[src/rtl/mc_ctrl_fsm.sv]
// mc_ctrl_fsm: multicycle MIPS-subset control unit (fetch/decode/execute sequencer)
module mc_ctrl_fsm (
    input  logic       clk,
    input  logic       reset,
    input  logic       Of,
    input  logic       Ng,
    input  logic       Zr,
    input  logic       Eq,
    input  logic       Gt,
    input  logic       Lt,
    input  logic [5:0] OPCODE,
    input  logic [5:0] FUNCT,
    output logic       PC_w,
    output logic       MEM_w,
    output logic       IR_w,
    output logic       RB_w,
    output logic       AB_w,
    output logic       MDR_w,
    output logic       M_WREG,
    output logic       M_ULAA,
    output logic       IorD,
    output logic       M_REGDATA,
    output logic [1:0] M_ULAB,
    output logic [2:0] ULA_c,
    output logic       halt,
    output logic [3:0] state_dbg
);
    typedef enum logic [3:0] {
        S_RESET     = 4'd0,
        S_FETCH     = 4'd1,
        S_FWAIT     = 4'd2,
        S_IRLD      = 4'd3,
        S_DECODE    = 4'd4,
        S_EXEC_R    = 4'd5,
        S_EXEC_I    = 4'd6,
        S_MEM_ADDR  = 4'd7,
        S_MEM_RWAIT = 4'd8,
        S_MEM_WB    = 4'd9,
        S_MEM_WR    = 4'd10,
        S_BR_CMP    = 4'd11,
        S_BR_TGT    = 4'd12,
        S_HALT      = 4'd15
    } state_t;
    state_t state;
    logic   take_br;
    logic   is_add, is_sub, is_and;
    logic [2:0] alu_r;
    logic   unused_flags;
    assign unused_flags = ^{Ng, Zr, Gt, Lt};
    assign is_add = FUNCT == 6'h20;
    assign is_sub = FUNCT == 6'h22;
    assign is_and = FUNCT == 6'h24;
    assign alu_r = is_add ? 3'b001 : is_sub ? 3'b010 : is_and ? 3'b011 : 3'b000;
    assign state_dbg = state;
    // state sequencing; branch decision is latched in BR_CMP while the ALU compares A and B
    always_ff @(posedge clk) begin
        if (reset) begin
            state   <= S_RESET;
            take_br <= 1'b0;
        end else begin
            case (state)
                S_RESET:     state <= S_FETCH;
                S_FETCH:     state <= S_FWAIT;
                S_FWAIT:     state <= S_IRLD;
                S_IRLD:      state <= S_DECODE;
                S_DECODE:
                    case (OPCODE)
                        6'h00:        state <= S_EXEC_R;
                        6'h08:        state <= S_EXEC_I;
                        6'h23:        state <= S_MEM_ADDR;
                        6'h2B:        state <= S_MEM_WR;
                        6'h04, 6'h05: state <= S_BR_CMP;
                        default:      state <= S_HALT;
                    endcase
                S_EXEC_R:    state <= (is_and || ((is_add || is_sub) && !Of)) ? S_FETCH : S_HALT;
                S_EXEC_I:    state <= Of ? S_HALT : S_FETCH;
                S_MEM_ADDR:  state <= S_MEM_RWAIT;
                S_MEM_RWAIT: state <= S_MEM_WB;
                S_MEM_WB:    state <= S_FETCH;
                S_MEM_WR:    state <= S_FETCH;
                S_BR_CMP: begin
                    take_br <= (OPCODE == 6'h04) ? Eq : ~Eq;
                    state   <= S_BR_TGT;
                end
                S_BR_TGT:    state <= S_FETCH;
                default:     state <= S_HALT;
            endcase
        end
    end
    // datapath controls decoded from the current state; register writes in EXEC_R/EXEC_I are gated by overflow
    always_comb begin
        {PC_w, MEM_w, IR_w, RB_w, AB_w, MDR_w, M_WREG, M_ULAA, IorD, M_REGDATA, halt} = '0;
        M_ULAB = 2'b00;
        ULA_c  = 3'b000;
        case (state)
            S_FETCH: begin
                PC_w   = 1'b1;
                M_ULAB = 2'b01;
                ULA_c  = 3'b001;
            end
            S_IRLD:   IR_w = 1'b1;
            S_DECODE: AB_w = 1'b1;
            S_EXEC_R: begin
                M_ULAA = 1'b1;
                M_WREG = 1'b1;
                ULA_c  = alu_r;
                RB_w   = is_and | ((is_add | is_sub) & ~Of);
            end
            S_EXEC_I: begin
                M_ULAA = 1'b1;
                M_ULAB = 2'b10;
                ULA_c  = 3'b001;
                RB_w   = ~Of;
            end
            S_MEM_ADDR, S_MEM_RWAIT, S_MEM_WR: begin
                IorD   = 1'b1;
                M_ULAA = 1'b1;
                M_ULAB = 2'b10;
                ULA_c  = 3'b001;
                MDR_w  = state == S_MEM_RWAIT;
                MEM_w  = state == S_MEM_WR;
            end
            S_MEM_WB: begin
                M_REGDATA = 1'b1;
                RB_w      = 1'b1;
            end
            S_BR_CMP: begin
                M_ULAA = 1'b1;
                ULA_c  = 3'b111;
            end
            S_BR_TGT: begin
                M_ULAB = 2'b10;
                ULA_c  = 3'b001;
                PC_w   = take_br;
            end
            S_HALT:   halt = 1'b1;
            default:  ;
        endcase
    end
endmodule

[config.mk]
export PLATFORM = asap7
export DESIGN_NAME = mc_ctrl_fsm
export DESIGN_NICKNAME = d
export VERILOG_FILES = /design/src/rtl/mc_ctrl_fsm.sv
export SDC_FILE = /design/constraint.sdc
export NUM_CORES = 1
export LEC_CHECK = 0
export ABC_AREA = 1
export BUFFER_PORTS_ARGS = -buffer_cell BUFx2_ASAP7_75t_R
export CAP_MARGIN = 40
export CORE_MARGIN = 2
export CORE_UTILIZATION = 41
export CORNER = BC
export CTS_CLUSTER_DIAMETER = 8
export DETAILED_ROUTE_END_ITERATION = 10
export PLACE_DENSITY = 0.73
export SLEW_MARGIN = 20
export SYNTH_ARGS = -nofsm -noshare
export SYNTH_HDL_FRONTEND = slang
export SYNTH_SLANG_ARGS = --single-unit
[constraint.sdc]
# times in ps, capacitances in fF
create_clock -name clk -period 270 [get_ports clk]
set_input_delay 27 -clock clk [delete_from_list [all_inputs] [get_ports clk]]
set_output_delay 27 -clock clk [all_outputs]
set_load 3 [all_outputs]
Word level (Yosys, flattened, before mapping)
Cells that the tools add are included.
Word-level totals
  register bits after elaboration: 5
  bits of input ports: 20
  output and inout bits: 20
  word-level logic and storage cells: 61
Cells by class
  reduce and logical (&&, ||, !) cells: 12
  equal/unequal tests: 21
  bitwise operators: 5
  multiplexer cells: 21
Operator list (number)
  $pmux 4 s10: 1
  $eq 6x6->1 const B: 5
  $eq 4x4->1 const B: 6
  $pmux 4 s5: 1
  $eq 4x3->1 const B: 4
  $eq 6x3->1 const B: 2
  $reduce_or 6->1: 2
  $mux 1: 10
  $pmux 3 s3: 1
  $eq 4x2->1 const B: 2
  $mux 4: 2
  $eq 6x4->1 const B: 1
  $logic_not 6->1: 1
  $mux 2: 3
  $reduce_or 5->1: 1
  $eq 4x1->1 const B: 1
  $logic_not 4->1: 1
  $pmux 2 s2: 1
  $reduce_or 4->1: 1
  $pmux 1 s3: 1
  $reduce_or 3->1: 1
  $logic_or 1x1->1: 2
  $not 1->1: 2
  $or 1x1->1: 2
  other kinds (5): 5

Depth between registers and ports, before layout
Gate-level depths: netlist of the first run.
  word-level depth: 6
  depth in mapped cells: 8
  gate-level depth less buffers: 8

Worst setup path before layout of the first run
Ideal clock, no wire load.
  path type: reg-to-output
  start point: register state[2], in the netlist state_dbg[2]
  end point: output IorD
  cell stages (with the launch flop): 6
  setup slack: 94.1 ps
  path buffers: 0
  required time: 243.0 ps
  data arrival time: 148.9 ps
  cell sequence: DFFHQNx1 INVx4 NOR2x2 AND2x4 AO21x1 AO21x1
Between the ends
  cells in the longest elaborated chain, start to end: 3
  elaborated cells on any way between the ends: 5
  classes of those cells: eq/ne (3); mux (1); reduce/logical (1)
RTL lines
  start, declared: RTL line 44  | state_t state;
  start signal, assigned: RTL line 75  | S_EXEC_R: state <= (is_and || ((is_add || is_sub) && !Of)) ? S_FETCH : S_HALT;
  start signal, assigned: RTL line 76  | S_EXEC_I: state <= Of ? S_HALT : S_FETCH;
  $eq 4x4->1 / $eq 4x3->1 (equally long branches): RTL line 95  | case (state)
  $reduce_or 3->1 *: RTL line 95
  $mux 1 *: RTL line 95
  end, declared: RTL line 21  | output logic IorD,
Every way passes the cells marked *; elsewhere a longest branch is shown, timed or not.

Final worst setup path of the first run
  start point: register state[3], in the netlist state_dbg[3]
  end point: output IorD
Same word-level chain as after synthesis.

==> results of run 1 <==
## logic make-up after synthesis
kind of cell / Yosys count
flops: 5
simple gates: 41
compound gates: 28
buf+inv: 22
xor+xnor: 1
## cell type report
type	count	share of cell area, %
timing repair buffer	35	18.29
sequential	5	10.45
multi-input combinational	70	53.71
clock buffer	4	2.090
tap	34	7.106
inverter	21	8.359
## final timing paths
kind | startpoint | end | slack, ps | cells past startpoint
max | state_dbg[3] | IorD | 53 | 5
min | reset | state_dbg[3] | 13 | 2
max reg2reg | state_dbg[3] | state_dbg[2] | 110 | 7
min reg2reg | take_br | take_br | 47 | 2
## registers in the layout, indices dropped and copies added, names as in the netlist
name	cells
state_dbg	4
take_br	1
## worst max-delay path, stage by stage, from the launching register on
cell	delay, ps
DFFHQNx1	62
NOR2x2	26
AND2x4	21
AO21x1	19
AO21x1	17
BUFx2	17
## through the flow
step | cell area, um2 | util, %
finish | 13.95 | 61.86
global route | 13.95 | 61.86
CTS | 13.95 | 61.86
detailed placement | 13.66 | 60.57
global placement | 13.66 | 60.57
floorplan | 10.19 | -
## metal layers
metal	vias to the layer above	part of all wire, %	routed length [um]
M1	389	-	-
M2	436	35	84
M3	55	43	102
M4	25	11	26
M5	2	10	25
M6	0	0	0
M7	-	0	0
## synthesized netlist by cell type, types with 2 or more instances
master	n	share of area, %
AND3x1	3	2.6
AND2x4	3	4.3
NAND2x1	5	4.3
OA211x2	2	2.3
AOI21x1	8	9.2
AOI22x1	2	2.9
DFFHQNx1	5	14
INVx2	4	2.3
NOR2x1	15	13
INVx4	2	1.7
OAI21x1	4	4.6
INVx1	13	5.6
NOR2x2	2	2.9
AO21x1	9	7.7
AND2x2	8	6.9
NAND3x1	2	3.1
## power breakdown
part / total [mW] / switching [mW] / internal, mW
logic: 0.190 / 0.111 / 0.0791
registers: 0.0650 / 0.0212 / 0.0438
clock network: 0.0307 / 0.0113 / 0.0194
total: 0.286 / 0.143 / 0.142
==> key figures, run 1 <==
CTS
  – CTS tree: built
  – Post-CTS setup buffers: 0
  – CTS Buffer Depth: 2
  – Cts bufs inserted: 3
  – Worst-skew pair later-pin latency: 26 ps
  – Post-CTS Hold Buffers: 0
  – Clock Pin Slew Worst Setup and Hold Paths: roughly 8.9 ps
  – Total number of H-tree levels: 1
  – CTS resizes: 0
  – CTS Sinks: 5
  – Clk root buf: BUFx2

Finish
  – Fraction of layout cells with a size suffix above 1: between 40% and 50%
  – Sequential cell area: 1.458 um2
  – Layout fillers: ~140
  – Antenna cells: 0
  – Nets: 156
  – Most frequent cells in the layout: BUFx2 (39), NOR2x1 (15), INVx1 (13)
  – Commonest non-fill, non-tap cell in the layout: BUFx2
  – Area Growth Syn to Fin: 36.92%
  – Fin cells: 169
  – Multi-input gate area: 7.494 um2

Detailed routing
  – Routed Antenna Nets: 0
  – Wirelength per Cell: 1.414 um
  – Drt total wl: around 240 um
  – TritonRoute pass-1 iters: 2
  – Drt drc: 0
  – Vias: around 900
  – Via density: roughly 5.4
  – First DRT Iteration DRCs: 9

Place
  – Detailed Place HPWL: 223.9 um
  – Inst Count DP: about 170
  – Gp weighted congestion: 0.5045
  – Port Buf Inserts: 35
  – Pre-CTS setup slack: 81.52 ps

Timing
  – Worst Hold Slack: 12.74 ps
  – RSZ-0062 raised after global routing: false
  – Fmax: about 4600 MHz
  – Clk_skew: 0.8991 ps
  – Max-slew violations: 0
  – Setup ws final: roughly 53 ps
  – Setup violators final: 0
  – Final Cycle Share: 80.37%
  – Final min period: 217.0 ps
  – Final TNS setup: 0 ps
  – Final hold viol count: 0
  – Worst Tran Pin Value: 64.34 ps
  – Max-slew headroom: 79.89%

Floorplanning
  – Row count: 17
  – Full die area: 80.73 um2
  – Core area: 22.56 um2
  – Chip Width: 8.985 um
  – Initial core utilization: roughly 45%
  – Die H: 8.985 um
  – IO Pins: 40

GRT
  – GR Util M3: under 10%
  – M4 Usage GRT: 1.757%
  – Largest net degree at the start of global routing: 8
  – Global route overflow: 0
  – Gr busiest metal: M2
  – Total Routing Usage GR: roughly 3.7%
  – First-pass GRT wire length: 393 um
  – M2 Use GR: 7.658%
  – Vias in the first global route: 902

Logic synthesis
  – Syn nets: 117
  – Mapped cell area: 10.19 um2
  – Xor and xnor area share after synthesis: 1.574%
  – Post-synth ARST share: 0%
  – Post-synth cell types: 26
  – Cells after Synth: 97
  – Compound-Gate Fraction of Synth Area: between 30% and 40%
  – Largest family of logic cells by synthesized area: simple AND/OR/NAND/NOR gates
  – Primary FF master, synth: DFFHQNx1
  – Syn_area_per_cell: about 0.11 um2
  – Seq/Total Area, Yosys: 14.31%
  – YS warnings: 1
  – Simple-gate share of the synthesized area: ~40%
  – Adder-Cell Fraction of Synth Area: 0%
  – Register bit total from synthesis: 5

Run
  – Maxcap violations: 0

Setup path
  – Critical Path RT: 243 ps
  – WS Path Type: reg2out
  – Worst-path maximum fanout: 7
  – Worst Path Arrival: about 190 ps
  – CP Capture Type: output port
  – CP Launch Type: register

Pwr
  – Total power: 0.2855 mW
  – PD cells: about 20,000 nW/um2
  – Worst VDD drop: 0.009959 V
  – Leakage: 9.127 nW

Outcome
  – Run status: finished, final reports clean

Min path
  – Hold crit path type: in2reg
No activity file was read; power rests on OpenSTA's default activity.
==> inputs of run 2 (changes only) <==
Clock period 270 ps to 230 ps, I/O delays scaled along.
==> run 2 against run 1 <==
Sequential power rose by 18%. First-iteration DRC count did not move. Combinational power rose by 18%. Die area did not move. Hold slack got worse by 4.4 ps. Total power rose by 18%. Sequential share of layout area did not move. Non-clock buffer count did not move.
==> key figures, run 2 (synthesized netlist as in run 1, its figures left out) <==
Outcome
  – Run status: finished, final reports clean

Place
  – Inst Count DP: 165
  – Port Buf Inserts: 35
  – Detailed Place HPWL: 224 um
  – Gp weighted congestion: about 0.5

Finish
  – Nets: 156
  – Fin cells: 169
  – Antenna cells: 0
  – Area Growth Syn to Fin: 36.92%
  – Fraction of layout cells with a size suffix above 1: between 40% and 50%
  – Layout fillers: 159
  – Most frequent cells in the layout: BUFx2 (39), NOR2x1 (15), INVx1 (13)
  – Commonest non-fill, non-tap cell in the layout: BUFx2
  – Max reg flops: 4

Floorplanning
  – Row count: 17
  – Full die area: 80.73 um2
  – Core area: 22.56 um2
  – Chip Width: between 8 and 9 um
  – Initial core utilization: 45.18%
  – Die H: about 9.0 um
  – IO Pins: 40

Setup path
  – Worst reg-to-reg path cell count: 7
  – Worst R2R End: state_dbg[3]
  – Worst Path Arrival: 190 ps
  – Worst-path maximum fanout: 7
  – Worst Path Buf+Inv: 1
  – Crit Reg-Reg Startpoint: state_dbg[3]
  – WS Path Type: reg2out
  – CP Launch Type: register
  – CP Capture Type: output port
  – Most frequent CP cell: AO21x1
  – Critical path cell sequence: NOR2x2 -> AND2x4 -> AO21x1 -> AO21x1 -> BUFx2
  – R2r setup slk: 69 ps
  – CP peak stage delay: 62 ps
  – Crit path max-delay family: flip-flops
  – Slowest cell on crit path: DFFHQNx1
  – Critical Path RT: roughly 210 ps

CTS
  – Cts bufs inserted: 3
  – Post-CTS setup buffers: 0
  – Clk root buf: BUFx2
  – CTS Buffer Depth: 2
  – Post-CTS Hold Buffers: 0
  – CTS Sinks: 5
  – CTS resizes: 0
  – Total number of H-tree levels: 1
  – Clock Pin Slew Worst Setup and Hold Paths: about 9 ps
  – CTS tree: built
  – Worst-skew pair later-pin latency: 26 ps

Run
  – Maxcap violations: 0

Timing
  – Worst Tran Pin Value: 64.19 ps
  – Fmax: 4690 MHz
  – Final min period: 213.2 ps
  – Max-slew headroom: 79.94%
  – Max-slew violations: 0
  – Clk_skew: 0.9918 ps
  – Final hold viol count: 0
  – RSZ-0062 raised after global routing: false
  – Final TNS setup: 0 ps
  – Final Cycle Share: 92.70%
  – Setup violators final: 0

Detailed routing
  – M3 WL: 113 um
  – Drt drc: 0
  – Drt total wl: 242 um
  – Routed Antenna Nets: 0
  – DRT M2 WL: about 85 um
  – TritonRoute pass-1 iters: 2
  – M4 wire length: 22 um
  – Wirelength per Cell: 1.432 um
  – First DRT Iteration DRCs: 9
  – Vias: 918
  – Via density: roughly 5.4

Pwr
  – PD cells: 24,170 nW/um2
  – Leakage: 9.127 nW
  – Worst VDD drop: just over 0.009 V

GRT
  – Total Routing Usage GR: slightly below 4%
  – Vias in the first global route: 917
  – Largest net degree at the start of global routing: 8
  – Global route overflow: 0
  – First-pass GRT wire length: 403 um

Min path
  – Hold path startpoint: reset
  – Hold crit path type: in2reg
  – Worst Hold End: state_dbg[0]
  – Hold Path Depth: 2
## run 2: cell counts in the layout (fill, tap and decap cells not counted)
No cell type changed its count.
## run 2: worst max-delay path by stage
stage,startpoint,endpoint,cells past startpoint
final,state_dbg[3],IorD,5
after global routing,state_dbg[3],IorD,5
after CTS,state_dbg[3],IorD,5
after detailed placement,state_dbg[3],IorD,5
after global placement,state_dbg[3],IorD,5
after floorplan,state_dbg[2],IorD,5
## run 2: power by group
part | internal [mW] | leakage [nW] | switching, mW
registers | 0.0515 | 0.812 | 0.0252
logic | 0.0929 | 8.14 | 0.131
clock network | 0.0228 | 0.174 | 0.0135
## run 2: metrics by stage
| step | utilization [%] | hold WS, ps | instance area (um2) | power [mW] | setup WS, ps |
|---|---|---|---|---|---|
| 6_report | 61.86 | 8.318 | 13.95 | 0.3372 | 16.78 |
| 5_1_grt | 61.86 | 8.565 | 13.95 | 0.3524 | 10.03 |
| 4_1_cts | 61.86 | 8.039 | 13.95 | 0.3404 | 16.93 |
| 3_5_place_dp | 60.57 | 36.75 | 13.66 | 0.3039 | 46.19 |
| 3_3_place_gp | 60.57 | 36.34 | 13.66 | 0.3025 | 46.22 |
| 2_1_floorplan | - | 34.87 | 10.19 | 0.2428 | 58.09 |
## run 2: area by class of cell
class                      count  area, um2  share of cell area [%]
clock buffer                   4     0.2916                   2.090
sequential                     5      1.458                   10.45
tap                           34     0.9914                   7.106
timing repair buffer          35      2.552                   18.29
inverter                      21      1.166                   8.359
multi-input combinational     70      7.494                   53.71
## run 2: worst register-to-register path: stages (launching register included)
cell	delay (ps)
DFFHQNx1	62
INVx6	11
NOR2x2	15
AND2x4	22
INVx3	6
OAI21x1	12
NOR2x1	15
AOI21x1	10
## run 2: metal layers
layer	part of all wire [%]	global-route usage, %	vias up
M5	8.7	1.622	0
M3	47	7.817	57
M1	-	-	389
M4	9.1	1.757	23
M2	35	7.490	449
M7	0	0	-
M6	0	0	0
==> inputs of run 3 (changes only) <==
Settings changed: CTS_BUF_LIST set to BUFx16f_ASAP7_75t_R.
==> run 3 against run 2 <==
Hold slack improved by 0.67 ps. Combinational power about the same. Sequential share of layout area decreased by 0.51 points.
==> key figures, run 3 (synthesized netlist as in run 1, its figures left out) <==
Finish
  – Area Growth Syn to Fin: 43.93%
  – Commonest non-fill, non-tap cell in the layout: BUFx2
  – Nets: 156
  – Fraction of layout cells with a size suffix above 1: 46.67%
  – Max reg flops: 4
  – Antenna cells: 0
  – Most frequent cells in the layout: BUFx2 (35), NOR2x1 (15), INVx1 (14)
  – Layout fillers: about 150

Timing
  – Final Cycle Share: 91.92%
  – Setup violators final: 0
  – Max-slew headroom: 79.93%
  – RSZ-0062 raised after global routing: false
  – Clk_skew: 0.6318 ps
  – Final min period: 211.4 ps
  – Fmax: 4730 MHz
  – Max-slew violations: 0
  – Final hold viol count: 0
  – Final TNS setup: 0 ps
  – Worst Tran Pin Value: 64.24 ps

CTS
  – CTS Sinks: 5
  – Post-CTS Hold Buffers: 0
  – Cts bufs inserted: 3
  – Worst-skew pair later-pin latency: approximately 26 ps
  – Clock Pin Slew Worst Setup and Hold Paths: 5 ps
  – Post-CTS setup buffers: 0
  – Total number of H-tree levels: 1
  – CTS Buffer Depth: 2
  – CTS tree: built
  – CTS resizes: 0
  – Clk root buf: BUFx16f

Place
  – Port Buf Inserts: 35
  – Gp weighted congestion: 0.5050
  – Detailed Place HPWL: roughly 220 um

Detailed routing
  – M3 WL: roughly 110 um
  – Wirelength per Cell: roughly 1.4 um
  – Via density: 5.385
  – Drt drc: 0
  – First DRT Iteration DRCs: 12
  – M4 wire length: 24 um
  – Vias: a little over 900
  – TritonRoute pass-1 iters: 2
  – Drt total wl: 241 um
  – DRT M2 WL: 83 um
  – Routed Antenna Nets: 0

Floorplanning
  – Die H: 8.985 um
  – Chip Width: ~9.0 um
  – Row count: 17
  – IO Pins: 40
  – Full die area: 80.73 um2
  – Core area: 22.56 um2
  – Initial core utilization: between 40 and 50%

Pwr
  – Total power: 0.4439 mW
  – Worst VDD drop: 0.01446 V
  – Leakage: 9.947 nW
  – PD cells: 30,260 nW/um2

Outcome
  – Run status: finished, final reports clean

Setup path
  – CP Launch Type: register
  – WS Path Type: reg2out
  – Critical Path RT: 207 ps
  – CP Capture Type: output port
  – Worst Path Arrival: 188 ps
  – Worst-path maximum fanout: 7
  – R2r setup slk: 68 ps

GRT
  – Total Routing Usage GR: 3.848%
  – First-pass GRT wire length: 405 um
  – Vias in the first global route: 927
  – Largest net degree at the start of global routing: 8
  – Global route overflow: 0

Run
  – Maxcap violations: 0

Min path
  – Hold crit path type: in2reg
## run 3: changes by cell type in the layout (fill, tap and decap cells not counted)
cell | previous run | this run
BUFx2 | 39 | 35
BUFx16f | 0 | 3
INVx1 | 13 | 14
## run 3: worst paths after layout
kind | start | end | depth (start not counted)
worst max-delay path | state_dbg[3] | IorD | 5
worst min register to register | take_br | take_br | 2
worst max register to register | state_dbg[3] | state_dbg[3] | 7
worst min-delay path | reset | state_dbg[0] | 2
## run 3: area by class of cell
| cell class | count | area [um2] | share of cell area (%) |
|---|---|---|---|
| Multi-Input combinational cell | 70 | 7.494 | 51.09 |
| Timing Repair Buffer | 35 | 2.552 | 17.40 |
| Sequential cell | 5 | 1.458 | 9.940 |
| Inverter | 21 | 1.166 | 7.952 |
| Tap cell | 34 | 0.9914 | 6.759 |
| Clock buffer | 3 | 0.9623 | 6.561 |
| Clock inverter | 1 | 0.04374 | 0.2982 |
## run 3: power breakdown
group	internal [mW]	switching, mW	leakage, nW	total [mW]
Sequential	0.0518	0.0249	0.812	0.0768
Clock	0.119	0.0242	0.995	0.143
Combinational	0.0929	0.131	8.14	0.224
## run 3: layer usage
metal | track usage, % | part of all wire, %
M5 | 1.465 | 8.7
M7 | 0 | 0
M2 | 7.538 | 34
M6 | 0 | 0
M4 | 1.757 | 10
M3 | 7.856 | 46
## run 3: worst max-delay path: stages (launching register included)
cell and delay, ps:
DFFHQNx1 61, NOR2x2 26, AND2x4 21, AO21x1 19, AO21x1 17, BUFx2 17
## run 3: per-stage QoR
stage	setup slack [ps]	util [%]	cell area [um2]	cells	hold slack (ps)
2_1_floorplan	58.09	-	10.19	97	34.87
3_3_place_gp	46.22	60.57	13.66	165	36.34
3_5_place_dp	46.19	60.57	13.66	165	36.75
4_1_cts	18.37	65.03	14.67	169	9.143
5_1_grt	12.36	65.03	14.67	169	10.81
6_report	18.59	65.03	14.67	169	8.986
